File: src/rtl/alu_pkg.sv
// Shared definitions for the arbitrated ALU: operand width, opcodes and the FSM state type.
package alu_pkg;

    localparam int unsigned ALU_W = 8;

    localparam logic [2:0] ALU_ADD = 3'b000;
    localparam logic [2:0] ALU_NOT = 3'b001;
    localparam logic [2:0] ALU_AND = 3'b010;
    localparam logic [2:0] ALU_OR  = 3'b011;
    localparam logic [2:0] ALU_SRA = 3'b100;
    localparam logic [2:0] ALU_SHL = 3'b101;
    localparam logic [2:0] ALU_BEQ = 3'b110;
    localparam logic [2:0] ALU_BNE = 3'b111;

    typedef enum logic [1:0] {
        IDLE,
        EXEC,
        RESP
    } state_e;

endpackage

File: src/rtl/alu_req_arbiter_alu.sv
// Shared 8-bit ALU: purely combinational, fed from the arbiter's latched operand registers.
module alu_req_arbiter_alu
    import alu_pkg::*;
(
    input  logic [2:0]       op,
    input  logic [ALU_W-1:0] a,
    input  logic [ALU_W-1:0] b,
    output logic [ALU_W-1:0] f,
    output logic             ovf,
    output logic             take_branch
);

    logic [ALU_W-1:0] sum;

    assign sum = a + b;

    always_comb begin
        f           = '0;
        ovf         = 1'b0;
        take_branch = 1'b0;
        unique case (op)
            ALU_ADD: begin
                f   = sum;
                // Signed overflow: like-signed operands producing a result of the other sign.
                ovf = (a[ALU_W-1] == b[ALU_W-1]) && (sum[ALU_W-1] != a[ALU_W-1]);
            end
            ALU_NOT: f = ~b;
            ALU_AND: f = a & b;
            ALU_OR:  f = a | b;
            ALU_SRA: f = {a[ALU_W-1], a[ALU_W-1:1]};
            ALU_SHL: f = {a[ALU_W-2:0], 1'b0};
            ALU_BEQ: take_branch = (a == b);
            ALU_BNE: take_branch = (a != b);
            default: f = '0;
        endcase
    end

endmodule

File: src/rtl/alu_req_arbiter.sv
// Round-robin arbiter sharing one ALU between NUM_REQ valid/ready requesters, with a
// registered backpressured response channel and saturating per-requester op counters.
module alu_req_arbiter
    import alu_pkg::*;
#(
    parameter int NUM_REQ = 2,
    parameter int CNT_W   = 16,
    localparam int ID_W   = $clog2(NUM_REQ)
) (
    input  logic                     clk,
    input  logic                     rst,
    input  logic [NUM_REQ-1:0]       req_valid,
    output logic [NUM_REQ-1:0]       req_ready,
    input  logic [NUM_REQ*3-1:0]     req_op,
    input  logic [NUM_REQ*8-1:0]     req_a,
    input  logic [NUM_REQ*8-1:0]     req_b,
    output logic                     rsp_valid,
    input  logic                     rsp_ready,
    output logic [ID_W-1:0]          rsp_id,
    output logic [ALU_W-1:0]         rsp_f,
    output logic                     rsp_ovf,
    output logic                     rsp_branch,
    input  logic                     cnt_clr,
    output logic [NUM_REQ*CNT_W-1:0] op_count
);

    state_e state_q, state_d;

    logic [ID_W-1:0]  rr_ptr_q;
    logic [ID_W-1:0]  winner;
    logic             any_valid;
    logic             accept;
    logic             rsp_done;

    logic [2:0]       op_q;
    logic [ALU_W-1:0] a_q, b_q;
    logic [ID_W-1:0]  id_q;

    logic [ALU_W-1:0] alu_f;
    logic             alu_ovf;
    logic             alu_branch;

    logic [CNT_W-1:0] cnt_q [NUM_REQ];

    // First valid requester strictly after ptr, wrapping; the smallest offset wins.
    function automatic logic [ID_W-1:0] rr_pick(input logic [NUM_REQ-1:0] valid,
                                                 input logic [ID_W-1:0]    ptr);
        logic [ID_W-1:0] pick;
        int              idx;
        pick = ptr;
        for (int k = NUM_REQ; k >= 1; k--) begin
            idx = (int'(ptr) + k) % NUM_REQ;
            if (valid[idx]) pick = ID_W'(idx);
        end
        return pick;
    endfunction

    assign any_valid = |req_valid;
    assign winner    = rr_pick(req_valid, rr_ptr_q);
    assign accept    = (state_q == IDLE) && any_valid && !rst;
    assign rsp_done  = (state_q == RESP) && rsp_ready;

    // State register.
    always_ff @(posedge clk) begin
        if (rst) state_q <= IDLE;
        else     state_q <= state_d;
    end

    // Next-state logic.
    always_comb begin
        state_d = state_q;
        unique case (state_q)
            IDLE:    if (any_valid) state_d = EXEC;
            EXEC:    state_d = RESP;
            RESP:    if (rsp_ready) state_d = IDLE;
            default: state_d = IDLE;
        endcase
    end

    // Output logic: grant is combinational and only offered in IDLE.
    always_comb begin
        req_ready = '0;
        if (accept) req_ready[winner] = 1'b1;
    end

    always_ff @(posedge clk) begin
        if (rst) begin
            rr_ptr_q   <= ID_W'(NUM_REQ - 1);
            op_q       <= '0;
            a_q        <= '0;
            b_q        <= '0;
            id_q       <= '0;
            rsp_valid  <= 1'b0;
            rsp_id     <= '0;
            rsp_f      <= '0;
            rsp_ovf    <= 1'b0;
            rsp_branch <= 1'b0;
        end else begin
            if (accept) begin
                op_q     <= req_op[int'(winner)*3 +: 3];
                a_q      <= req_a[int'(winner)*8 +: 8];
                b_q      <= req_b[int'(winner)*8 +: 8];
                id_q     <= winner;
                rr_ptr_q <= winner;
            end
            if (state_q == EXEC) begin
                rsp_valid  <= 1'b1;
                rsp_id     <= id_q;
                rsp_f      <= alu_f;
                rsp_ovf    <= alu_ovf;
                rsp_branch <= alu_branch;
            end
            if (rsp_done) rsp_valid <= 1'b0;
        end
    end

    for (genvar i = 0; i < NUM_REQ; i++) begin : g_cnt
        always_ff @(posedge clk) begin
            if (rst || cnt_clr) begin
                cnt_q[i] <= '0;
            end else if (rsp_done && (int'(rsp_id) == i) && (cnt_q[i] != {CNT_W{1'b1}})) begin
                cnt_q[i] <= cnt_q[i] + 1'b1;
            end
        end
        assign op_count[i*CNT_W +: CNT_W] = cnt_q[i];
    end

    alu_req_arbiter_alu u_alu (
        .op          (op_q),
        .a           (a_q),
        .b           (b_q),
        .f           (alu_f),
        .ovf         (alu_ovf),
        .take_branch (alu_branch)
    );

endmodule

File: config.mk
export PLATFORM = ihp-sg13g2
export DESIGN_NAME = alu_req_arbiter
export DESIGN_NICKNAME = d
export VERILOG_FILES = /design/src/rtl/alu_pkg.sv /design/src/rtl/alu_req_arbiter_alu.sv /design/src/rtl/alu_req_arbiter.sv
export SDC_FILE = /design/constraint.sdc
export NUM_CORES = 1
export LEC_CHECK = 0
export BUFFER_PORTS_ARGS = -buffer_cell sg13g2_buf_2
export CORE_MARGIN = 22
export CORE_UTILIZATION = 51
export CTS_CLUSTER_SIZE = 7
export DETAILED_ROUTE_END_ITERATION = 8
export PLACE_DENSITY = 0.79
export SLEW_MARGIN = 15
export SYNTH_ARGS = -nofsm -noshare
export SYNTH_HDL_FRONTEND = slang
export SYNTH_SLANG_ARGS = --single-unit
export TNS_END_PERCENT = 1
File: constraint.sdc
create_clock -name clk -period 1.2 [get_ports clk]
set_clock_uncertainty 0.15 [all_clocks]
set_input_delay 0.12 -clock clk [delete_from_list [all_inputs] [get_ports clk]]
set_output_delay 0.12 -clock clk [all_outputs]
set_load 0.05 [all_outputs]
==> results.env, run 1 <==
TIMING.CRITICAL_PATH.MAX_DELAY_FAMILY='compound AO/OA/AOI/OAI gates'
IO-PIN-COUNT=90
GPL.FINAL_WEIGHTED_CONGESTION=0.571
FINALSETUPVIOLATIONS=60
DPL_CELL_AREA_MM2=0.00977
CORE_AREA_MM2=0.0149
PATH_MAX_FANOUT=4
TIMING.CRITICAL_PATH.CELLS='a22oi_1, o21ai_1, a22oi_1, or2_1, a221oi_1, o21ai_1'
TAPCELL.INSERTED=0
WORST_SLEW_PIN_SLEW_PS=290
CLOCK_TREE_ROOT='sg13g2_buf_4'
SYN_INST=517
GRT_SETUP_UNREPAIRED='true'
NUM-NETS-FINAL=884
CTS-ROOT-TO-SINK-BUFFERS=2
GRT_FIRST_PASS_WIRELENGTH_UM=30600
CLK-INSERTION-DELAY-LATE_PS=340
P_SW_W=0.00145
DRC_VIOLATIONS_LEFT=0
CP_DATA_REQUIRED_TIME_PS=1260
MIN_PERIOD_OVER_PERIOD=1.12
AVGSYNTHCELLAREA_UM2=15.0
CELL_WITH_THE_BIGGEST_INDIVIDUAL_DELAY_ON_THE_CRITICAL_PATH='sg13g2_dfrbpq_2'
GR-USAGE-ALL-LAYERS=0.0940
GLOBAL_ROUTE.USAGE.METAL4=0.00274
CELLINTERNALPOWER_W=0.00489
DRT_FIRST_ITER_VIOLATIONS=340
CRITICAL_PATH_DEPTH=6
TIMING.CRITICAL_PATH.ARRIVAL_PS=1400
PWR-SHARE-CLK=0.274
YOSYS_WARNINGS=1
YS_SEQ_ELEMENTS=67
OVERFLOW=0
GRT.BUSIEST_LAYER='Metal2'
WORSTSETUPENDPOINTTYPE='flip-flop'
FMAX_MHz=742
CRITICAL_PATH_SOURCE_TYPE='flip-flop'
FANOUT_VIOLATIONS=1
CP.BUFFERS_INVERTERS=0
STATIC-LEAKAGE-POWER_nW=304
TIMING.REG2REG.SETUP_SLACK_PS=-150
DIEWIDTH_UM=167
MIN_DELAY_PATH_DEPTH=4
FIN_CRIT_PS=1350
STD_CELL_ROWS=32
TRITONCTS.NUM_BUFFERS=17
HOLD_PATH.CLASS='in2reg'
GRT_UTIL_METAL2=0.245
RR_WORST_DEPTH=6
DRT_PRE_ANTENNA_ITERS=5
SETUP_TNS_PS=-3460
INITIAL_UTILIZATION=0.522
BUFFER_PORTS.INSERTED=89
FINAL_AREA_MM2=0.0114
SLEW_VIOL_FINAL=0
FINAL_CRITICAL_PATH_SETUP_SLACK_PS=-148
POST_SYNTH_INSTANCE_AREA_MM2=0.00776
DIE_AREA_MM2=0.0280
DRT-TOTAL-WL_UM=19600
CAP_VIOL_MAX_COUNT=0
GLOBAL_ROUTE.USAGE.METAL3=0.141
SEQ_TOTAL_AREA_YOSYS=0.423
POST_ROUTE_CELLS_DRIVE_ABOVE_1_SHARE=0.259
CP_SLOWEST_STAGE_DELAY_PS=210
GRT_ANTENNA_BEFORE_REPAIR=0
RUN_STATUS='finished, violations left'
POWERDENSITY_mW_PER_MM2=556
AREA_GROWTH_PCT=46.8
TIMING.SETUP.CRITICAL_PATH_CLASS='reg2reg'
COMBPWRFRAC=0.211
TOTAL_NUMBER_OF_VIAS=4693
TOTAL_POWER_W=0.00634
SYNTH_CELL_TYPES=34
IR_WORST_VDD_uV=9520
SWSHARE=0.229
WORST_SETUP_HOLD_PATH_CLK_SLEW_PS=30
CTS_SINKS=67
ROUTED_WIRE_LENGTH_PER_INSTANCE_UM=23.0
DIE_Y_UM=167
CTS_TREE='done'
LARGEST_NET_DEGREE_AT_THE_START_OF_GLOBAL_ROUTING=17
VIOLATIONS_IN_THE_FINAL_REPORTS='fanout limit, setup timing'
DP.FINAL_HPWL_UM=13600
ROUTE.DETAILED.VIAS_PER_INST=5.50
NUM_ANTENNA_CELLS=0
CTS_HTREE_LEVELS=4
MAXSLEWHEADROOM=0.884
DETAIL-ROUTE-ANTENNA-NETS=0
SEQUENTIAL_FRACTION_OF_DESIGN_POWER=0.515
HOLD_VIOL=0
GRT_PASS1_VIAS=4697
==> worst paths after layout <==
| check | startpoint | endpoint |
|---|---|---|
| setup / recovery | b_q[1] | rsp_f[5] |
| hold / removal | rst | rsp_f[7] |
| setup reg to reg | b_q[1] | rsp_f[5] |
| hold reg to reg | rsp_ovf | rsp_ovf |
==> synthesized netlist by cell type (all sizes together) <==
master | n | area (um2)
buf | 45 | 425
nand2b | 7 | 68.9
dfrbpq | 67 | 3280
tiehi | 1 | 7.26
a21o | 5 | 63.5
nor2 | 98 | 719
mux2 | 22 | 399
inv | 22 | 120
and2 | 7 | 63.5
o21ai | 29 | 263
nor4 | 8 | 120
and3 | 10 | 127
xor2 | 15 | 218
or2 | 8 | 74.4
nor3 | 40 | 414
a221oi | 10 | 145
and4 | 4 | 58.1
nand3b | 2 | 25.4
nand4 | 8 | 87.1
xnor2 | 24 | 348
or4 | 2 | 29.0
a21oi | 19 | 172
a22oi | 5 | 54.2
nand3 | 24 | 218
nand2 | 31 | 225
nor2b | 4 | 36.3
==> what timing repair did <==
item,CTS,global route
hold buffers,43,0
setup buffers,18,2
setup endpoints to repair,45,68
hold endpoints to repair,27,0
pin swaps,30,16
resized for setup,32,41
==> power groups by stage <==
stage	Clock (W)	Sequential [W]	Combinational, W
after CTS	0.00176	0.00326	0.00124
final	0.00174	0.00326	0.00134
after global routing	0.00186	0.00327	0.00145
after detailed placement	0	0.00328	0.00109
after floorplan	0	0.00330	0.000718
after global placement	0	0.00328	0.00106
==> worst min-delay path, delay by kind of cell <==
kind	cells	cell delay [ps]
and+or+nand+nor	2	180
buffers and inverters	1	90
AOI/OAI and AO/OA	1	60
==> flip-flops by register name, indices dropped and copies added, names as in the netlist <==
register and cells:
cnt_q 32, a_q 8, b_q 8, rsp_f 8
op_q 3, state_q 2, id_q 1, rr_ptr_q 1
rsp_branch 1, rsp_id 1, rsp_ovf 1, rsp_valid 1
==> metrics by stage <==
step	hold slack, ps	std cells	worst slack [ps]	util
2_1_floorplan	125	583	-160	-
3_3_place_gp	128	759	-56.0	0.657
3_5_place_dp	152	759	-118	0.657
4_1_cts	3.69	852	-147	0.753
5_1_grt	6.13	853	-218	0.767
6_report	14.0	853	-148	0.767
==> layout by cell type, fill, tap and decap left out, types with 7 or more instances in the layout <==
| cell type | Yosys | routed |
|---|---|---|
| sg13g2_buf_8 | 2 | 27 |
| sg13g2_o21ai_1 | 29 | 29 |
| sg13g2_mux2_1 | 22 | 22 |
| sg13g2_or2_1 | 7 | 7 |
| sg13g2_a221oi_1 | 10 | 10 |
| sg13g2_buf_2 | 12 | 118 |
| sg13g2_nor2_2 | 2 | 11 |
| sg13g2_nand4_1 | 8 | 8 |
| sg13g2_buf_1 | 25 | 106 |
| sg13g2_nand2_1 | 31 | 30 |
| sg13g2_inv_1 | 22 | 35 |
| sg13g2_a21oi_1 | 19 | 17 |
| sg13g2_dlygate4sd3_1 | 0 | 43 |
| sg13g2_dfrbpq_2 | 0 | 24 |
| sg13g2_nand3_1 | 24 | 24 |
| sg13g2_dfrbpq_1 | 67 | 43 |
| sg13g2_nor2_1 | 96 | 87 |
| sg13g2_tiehi | 1 | 67 |
| sg13g2_nor3_2 | 7 | 17 |
| sg13g2_xor2_1 | 15 | 15 |
| sg13g2_nor3_1 | 33 | 23 |
| sg13g2_buf_4 | 6 | 8 |
| sg13g2_and3_1 | 10 | 10 |
| sg13g2_xnor2_1 | 24 | 24 |
==> metal layers <==
metal / routed length (um) / vias to the layer above
Metal2: 10500 / 2113
Metal3: 8080 / 179
Metal5: 35 / -
Metal4: 980 / 7
Metal1: - / 2394
==> final cells by class <==
cell class                 instances  area (um2)
tie                               67         486
timing repair buffer             283        2890
inverter                          22         120
fill                             632        3470
sequential                        67        3330
multi-input combinational        382        4100
clock inverter                    13        70.8
clock buffer                      19         406
==> cell families after synthesis <==
| logic type | count (synthesis) | share of synthesized area |
|---|---|---|
| AOI/OAI and AO/OA | 68 | 0.0900 |
| xor gates and xnor gates | 39 | 0.0729 |
| buffers and inverters | 67 | 0.0701 |
| DFF | 67 | 0.423 |
| muxes | 22 | 0.0514 |
| other | 1 | 0.000935 |
| and+or+nand+nor | 253 | 0.292 |
(Power assumes the default switching activity.)
==> run 2, diff against run 1 <==
--- a/config.mk
+++ b/config.mk
@@ -6,7 +6,6 @@
 export NUM_CORES = 1
 export LEC_CHECK = 0
 export BUFFER_PORTS_ARGS = -buffer_cell sg13g2_buf_2
-export CORE_MARGIN = 22
 export CORE_UTILIZATION = 51
 export CTS_CLUSTER_SIZE = 7
 export DETAILED_ROUTE_END_ITERATION = 8
==> results.env, run 2 (synthesis results as in run 1) <==
RUN_STATUS='finished, violations left'
VIOLATIONS_IN_THE_FINAL_REPORTS='fanout limit, setup timing'
GRT_PASS1_VIAS=4669
PATH_MAX_FANOUT=6
DRT-TOTAL-WL_UM=19100
FINAL_COMMON_CELL='sg13g2_buf_1'
METAL3_WIRELENGTH_UM=7680
IO-PIN-COUNT=90
FINALSETUPVIOLATIONS=41
STATIC-LEAKAGE-POWER_nW=316
NUM_ANTENNA_CELLS=0
TOTAL_NUMBER_OF_VIAS=4716
LARGEST_REG_FLOPS=32
BUFFER_PORTS.INSERTED=89
NUM-NETS-FINAL=883
WORSTSETUPENDPOINTTYPE='flip-flop'
POST_ROUTE_CELLS_DRIVE_ABOVE_1_SHARE=0.230
ROUTED_WIRE_LENGTH_PER_INSTANCE_UM=22.4
CTS_HTREE_LEVELS=4
DRC_VIOLATIONS_LEFT=0
R2R_END='cnt_q[0][5]'
CLK-INSERTION-DELAY-LATE_PS=330
TRITONCTS.NUM_BUFFERS=17
GRT_FIRST_PASS_WIRELENGTH_UM=29700
REGMOSTFLOPS='cnt_q'
DRT_FIRST_ITER_VIOLATIONS=324
FINAL_CRITICAL_PATH_SETUP_SLACK_PS=-155
DETAIL_ROUTE.WIRELENGTH.METAL2_UM=10100
MIN_PERIOD_OVER_PERIOD=1.13
GRT_SETUP_UNREPAIRED='true'
CP_DATA_REQUIRED_TIME_PS=1260
CAP_VIOL_MAX_COUNT=0
TIMING.REG2REG.SETUP_SLACK_PS=-150
INITIAL_UTILIZATION=0.522
CLOCK_TREE_ROOT='sg13g2_buf_4'
OVERFLOW=0
NUM-FILL-CELLS=622
MOST_FREQUENT_CELLS_IN_THE_LAYOUT='sg13g2_buf_1, sg13g2_buf_2, sg13g2_nor2_1, sg13g2_tiehi, sg13g2_dfrbpq_1'
CTS_SINKS=67
SETUP_TNS_PS=-3620
TAPCELL.INSERTED=0
DRT_PRE_ANTENNA_ITERS=4
DIE_Y_UM=158
CTS_TREE='done'
METAL4_WIRELENGTH_UM=1320
FINALNONFILLERCELLS=852
CP_SLOWEST_STAGE_DELAY_PS=210
TIMING.CRITICAL_PATH.CELLS='nand4_1, or2_1, o21ai_1, buf_2, nor3_1, xnor2_1, nor2_1'
FMAX_MHz=738
CTS-ROOT-TO-SINK-BUFFERS=2
GR-USAGE-ALL-LAYERS=0.104
IR_WORST_VDD_uV=6970
HOLD_PATH.CLASS='in2reg'
GPL.FINAL_WEIGHTED_CONGESTION=0.571
TIMING.CRITICAL_PATH.ARRIVAL_PS=1410
DETAIL-ROUTE-ANTENNA-NETS=0
FIN_CRIT_PS=1350
POWERDENSITY_mW_PER_MM2=557
LAUNCH_INSTANCE_OF_THE_WORST_REGISTER_TO_REGISTER_PATH='cnt_q[0][11]'
AREA_GROWTH_PCT=44.3
PLACEDCELLCOUNT=767
TIMING.HOLD.WORST.START='rst'
TOTAL_POWER_W=0.00624
HOLD_VIOL=0
TIMING.SETUP.CRITICAL_PATH_CLASS='reg2reg'
CELL_WITH_THE_BIGGEST_INDIVIDUAL_DELAY_ON_THE_CRITICAL_PATH='sg13g2_nand4_1'
DIEWIDTH_UM=158
CORE_AREA_MM2=0.0149
WORST_SLEW_PIN_SLEW_PS=247
SLEW_VIOL_FINAL=0
ROUTE.DETAILED.VIAS_PER_INST=5.54
LARGEST_NET_DEGREE_AT_THE_START_OF_GLOBAL_ROUTING=17
WORSTHOLDENDPOINT='rsp_f[7]'
MIN_DELAY_PATH_DEPTH=4
MAXSLEWHEADROOM=0.902
WORST_SETUP_HOLD_PATH_CLK_SLEW_PS=30
DIE_AREA_MM2=0.0251
CRITICAL_PATH_SOURCE_TYPE='flip-flop'
RR_WORST_DEPTH=7
STD_CELL_ROWS=32
DP.FINAL_HPWL_UM=13400
GRT_ANTENNA_BEFORE_REPAIR=0
FANOUT_VIOLATIONS=1
[run 2: worst max path at each step]
stage	start	endpoint	slack, ps	cells after the start
after floorplan	cnt_q[0][1]	cnt_q[0][11]	-160	7
after CTS	state_q[0]	req_ready[1]	-160	6
after detailed placement	cnt_q[0][2]	cnt_q[0][11]	-120	7
final	cnt_q[0][11]	cnt_q[0][5]	-150	7
after global placement	cnt_q[0][5]	cnt_q[0][11]	-90	7
after global routing	a_q[0]	rsp_f[5]	-260	6
[run 2: timing repair]
action | in CTS | in global routing
hold buffers | 41 | 3
setup endpoints to repair | 41 | 64
setup buffers | 6 | 3
pin swaps | 29 | 10
gates resized for setup | 20 | 21
hold endpoints to repair | 28 | 2
[run 2: worst max-delay path: cells and delay by family (launching register included)]
kind / cells / cell delay (ps)
xor+xnor: 1 / 100
compound gates: 1 / 170
simple gates: 4 / 480
buf+inv: 1 / 150
flops: 1 / 180
[run 2: layer usage]
metal	part of all wire	vias to the layer above	global-route usage
Metal5	0	-	0
Metal1	-	2397	-
Metal4	0.069	0	0.00696
Metal3	0.40	221	0.150
Metal2	0.53	2098	0.274
[run 2: final cells by class]
type	count	area [um2]	share of cell area
Multi-Input combinational cell	382	4020	0.359
Sequential cell	67	3320	0.297
Timing Repair Buffer	282	2780	0.248
Tie cell	67	486	0.0434
Clock buffer	19	406	0.0363
Inverter	22	120	0.0107
Clock inverter	13	70.8	0.00632
[run 2: where the power goes]
| part | total (W) | internal, W | switching, W |
|---|---|---|---|
| Sequential | 0.00326 | 0.00319 | 0.0000715 |
| Clock | 0.00172 | 0.00105 | 0.000662 |
| Combinational | 0.00126 | 0.000587 | 0.000674 |
| Total | 0.00624 | 0.00483 | 0.00141 |
[run 2: metrics by stage]
step	area [um2]	hold slack (ps)	util	worst slack, ps
after floorplan	8270	125	-	-160
after global placement	9790	129	0.658	-89.9
after detailed placement	9790	142	0.658	-123
after CTS	11100	-93.6	0.745	-162
after global routing	11200	12.4	0.754	-257
final	11200	8.06	0.754	-155
==> run 3, diff against run 2 <==
--- a/config.mk
+++ b/config.mk
@@ -6,10 +6,10 @@
 export NUM_CORES = 1
 export LEC_CHECK = 0
 export BUFFER_PORTS_ARGS = -buffer_cell sg13g2_buf_2
-export CORE_UTILIZATION = 51
+export CORE_UTILIZATION = 57
 export CTS_CLUSTER_SIZE = 7
 export DETAILED_ROUTE_END_ITERATION = 8
-export PLACE_DENSITY = 0.79
+export PLACE_DENSITY = 0.84
 export SLEW_MARGIN = 15
 export SYNTH_ARGS = -nofsm -noshare
 export SYNTH_HDL_FRONTEND = slang
==> constraint.sdc (replaced) <==
create_clock -name clk -period 1.48 [get_ports clk]
set_clock_uncertainty 0.15 [all_clocks]
set_input_delay 0.148 -clock clk [delete_from_list [all_inputs] [get_ports clk]]
set_output_delay 0.148 -clock clk [all_outputs]
set_load 0.05 [all_outputs]
==> results.env, run 3 (synthesis results as in run 1) <==
RUN_STATUS='finished, violations left'
VIOLATIONS_IN_THE_FINAL_REPORTS='fanout limit'
BUFFER_PORTS.INSERTED=89
RR_WORST_DEPTH=7
HOLD_WS_PS=107
P_SW_W=0.00109
SETUP.WORST_PATH.START='rsp_ready'
DRC_VIOLATIONS_LEFT=0
IO-PIN-COUNT=90
INITIAL_UTILIZATION=0.589
SETUP_TNS_PS=0
REGMOSTFLOPS='cnt_q'
FANOUT_VIOLATIONS=1
MAXSLEWHEADROOM=0.878
IR_WORST_VDD_uV=12200
LARGEST_REG_FLOPS=32
LAUNCH_INSTANCE_OF_THE_WORST_REGISTER_TO_REGISTER_PATH='rr_ptr_q'
CLK-INSERTION-DELAY-LATE_PS=330
ROUTED_WIRE_LENGTH_PER_INSTANCE_UM=22.9
TOTAL_POWER_W=0.00491
STATIC-LEAKAGE-POWER_nW=255
FIN_CRIT_PS=1440
CTS_HTREE_LEVELS=4
CORE_AREA_MM2=0.0132
GR-USAGE-ALL-LAYERS=0.103
HOLD_VIOL=0
GPL.FINAL_WEIGHTED_CONGESTION=0.564
WORST_SETUP_HOLD_PATH_CLK_SLEW_PS=30
WORST_SLEW_PIN_SLEW_PS=305
DRT_FIRST_ITER_VIOLATIONS=296
DP.FINAL_HPWL_UM=12200
GRT_FIRST_PASS_WIRELENGTH_UM=27700
TIMING.REG2REG.SETUP_SLACK_PS=50
LARGEST_NET_DEGREE_AT_THE_START_OF_GLOBAL_ROUTING=17
DIE_AREA_MM2=0.0230
AREA_GROWTH_PCT=32.9
POSTLAYOUTCOREUTIL=0.783
COMBPWRFRAC=0.179
SEQUENTIAL_FRACTION_OF_DESIGN_POWER=0.541
GRT_PASS1_VIAS=4342
STD_CELL_ROWS=30
PWR-SHARE-CLK=0.280
GRT_SETUP_UNREPAIRED='true'
FINALSETUPVIOLATIONS=0
DIEWIDTH_UM=152
CELLINTERNALPOWER_W=0.00381
R2R_END='op_q[0]'
SLEW_VIOL_FINAL=0
MIN_PERIOD_OVER_PERIOD=0.971
OVERFLOW=0
SWSHARE=0.223
CTS-ROOT-TO-SINK-BUFFERS=2
GRT_ANTENNA_BEFORE_REPAIR=0
ROUTE.DETAILED.VIAS_PER_INST=5.75
CP_DATA_REQUIRED_TIME_PS=1540
TAPCELL.INSERTED=0
FMAX_MHz=696
DIE_Y_UM=152
CTS_TREE='done'
CAP_VIOL_MAX_COUNT=0
TOTAL_NUMBER_OF_VIAS=4392
TRITONCTS.NUM_BUFFERS=17
WORSTSETUPENDPOINTTYPE='flip-flop'
TIMING.SETUP.CRITICAL_PATH_CLASS='in2reg'
PATH_MAX_FANOUT=4
DETAIL-ROUTE-ANTENNA-NETS=0
DRT-TOTAL-WL_UM=17500
FINAL_AREA_MM2=0.0103
POWERDENSITY_mW_PER_MM2=476
FINAL_COMMON_CELL='sg13g2_nor2_1'
NUM-NETS-FINAL=797
TIMING.CRITICAL_PATH.ARRIVAL_PS=1500
DPL_CELL_AREA_MM2=0.00903
MOST_FREQUENT_CELLS_IN_THE_LAYOUT='sg13g2_nor2_1, sg13g2_buf_2, sg13g2_tiehi, sg13g2_dfrbpq_1, sg13g2_buf_1'
CLOCK_TREE_ROOT='sg13g2_buf_4'
CRITICAL_PATH_SOURCE_TYPE='input port'
CTS_SINKS=67
POST_ROUTE_CELLS_DRIVE_ABOVE_1_SHARE=0.177
DRT_PRE_ANTENNA_ITERS=4
HOLD_PATH.CLASS='in2reg'
CRITICAL_PATH.ENDPOINT='cnt_q[1][12]'
NUM_ANTENNA_CELLS=0
run 3: per-layer routing:
| layer | global-route usage | up-vias | wire, um |
|---|---|---|---|
| Metal1 | - | 2212 | - |
| Metal2 | 0.280 | 2025 | 9370 |
| Metal3 | 0.146 | 155 | 7150 |
| Metal4 | 0.00552 | 0 | 976 |
| Metal5 | 0 | - | 0 |
run 3: final cells by class:
class / count / area [um2]
Clock buffer: 17 / 392
Clock inverter: 13 / 70.8
Fill cell: 526 / 2860
Inverter: 22 / 120
Multi-Input combinational cell: 382 / 3950
Sequential cell: 67 / 3290
Tie cell: 67 / 486
Timing Repair Buffer: 196 / 2010
run 3: metrics by stage:
step                      cells  worst slack (ps)
after global routing        764             -56.7
after global placement      681               105
final                       764              43.6
after CTS                   757              8.34
after floorplan             583              4.36
after detailed placement    681              9.72
run 3: repair_timing:
action	CTS	global route
setup buffers	3	7
setup endpoints to repair	8	20
resized for setup	1	10
pin swaps	1	5
hold endpoints to repair	28	0
hold buffers	43	0
run 3: power groups by stage:
stage               combinational (W)  clock, W  sequential (W)
finish                       0.000878   0.00137         0.00266
global route                 0.000956   0.00149         0.00267
CTS                          0.000835   0.00140         0.00265
detailed placement           0.000754         0         0.00268
global placement             0.000736         0         0.00267
floorplan                    0.000582         0         0.00268
run 3: worst max-delay path, cell delays in order:
cell and delay (ps):
sg13g2_dlygate4sd3_1 360, sg13g2_buf_2 80, sg13g2_nand3b_1 150, sg13g2_or2_2 230, sg13g2_nor3_2 160, sg13g2_nand4_1 180, sg13g2_xnor2_1 140, sg13g2_nor2_2 50
run 3: worst min-delay path by stage:
stage          depth (start not counted)    startpoint  endpoint
2_1_floorplan                          2          id_q      id_q
3_3_place_gp                           2       rsp_ovf   rsp_ovf
3_5_place_dp                           2       rsp_ovf   rsp_ovf
4_1_cts                                6  req_valid[1]      id_q
5_1_grt                                6  req_valid[1]      id_q
6_report                               6  req_valid[1]      id_q
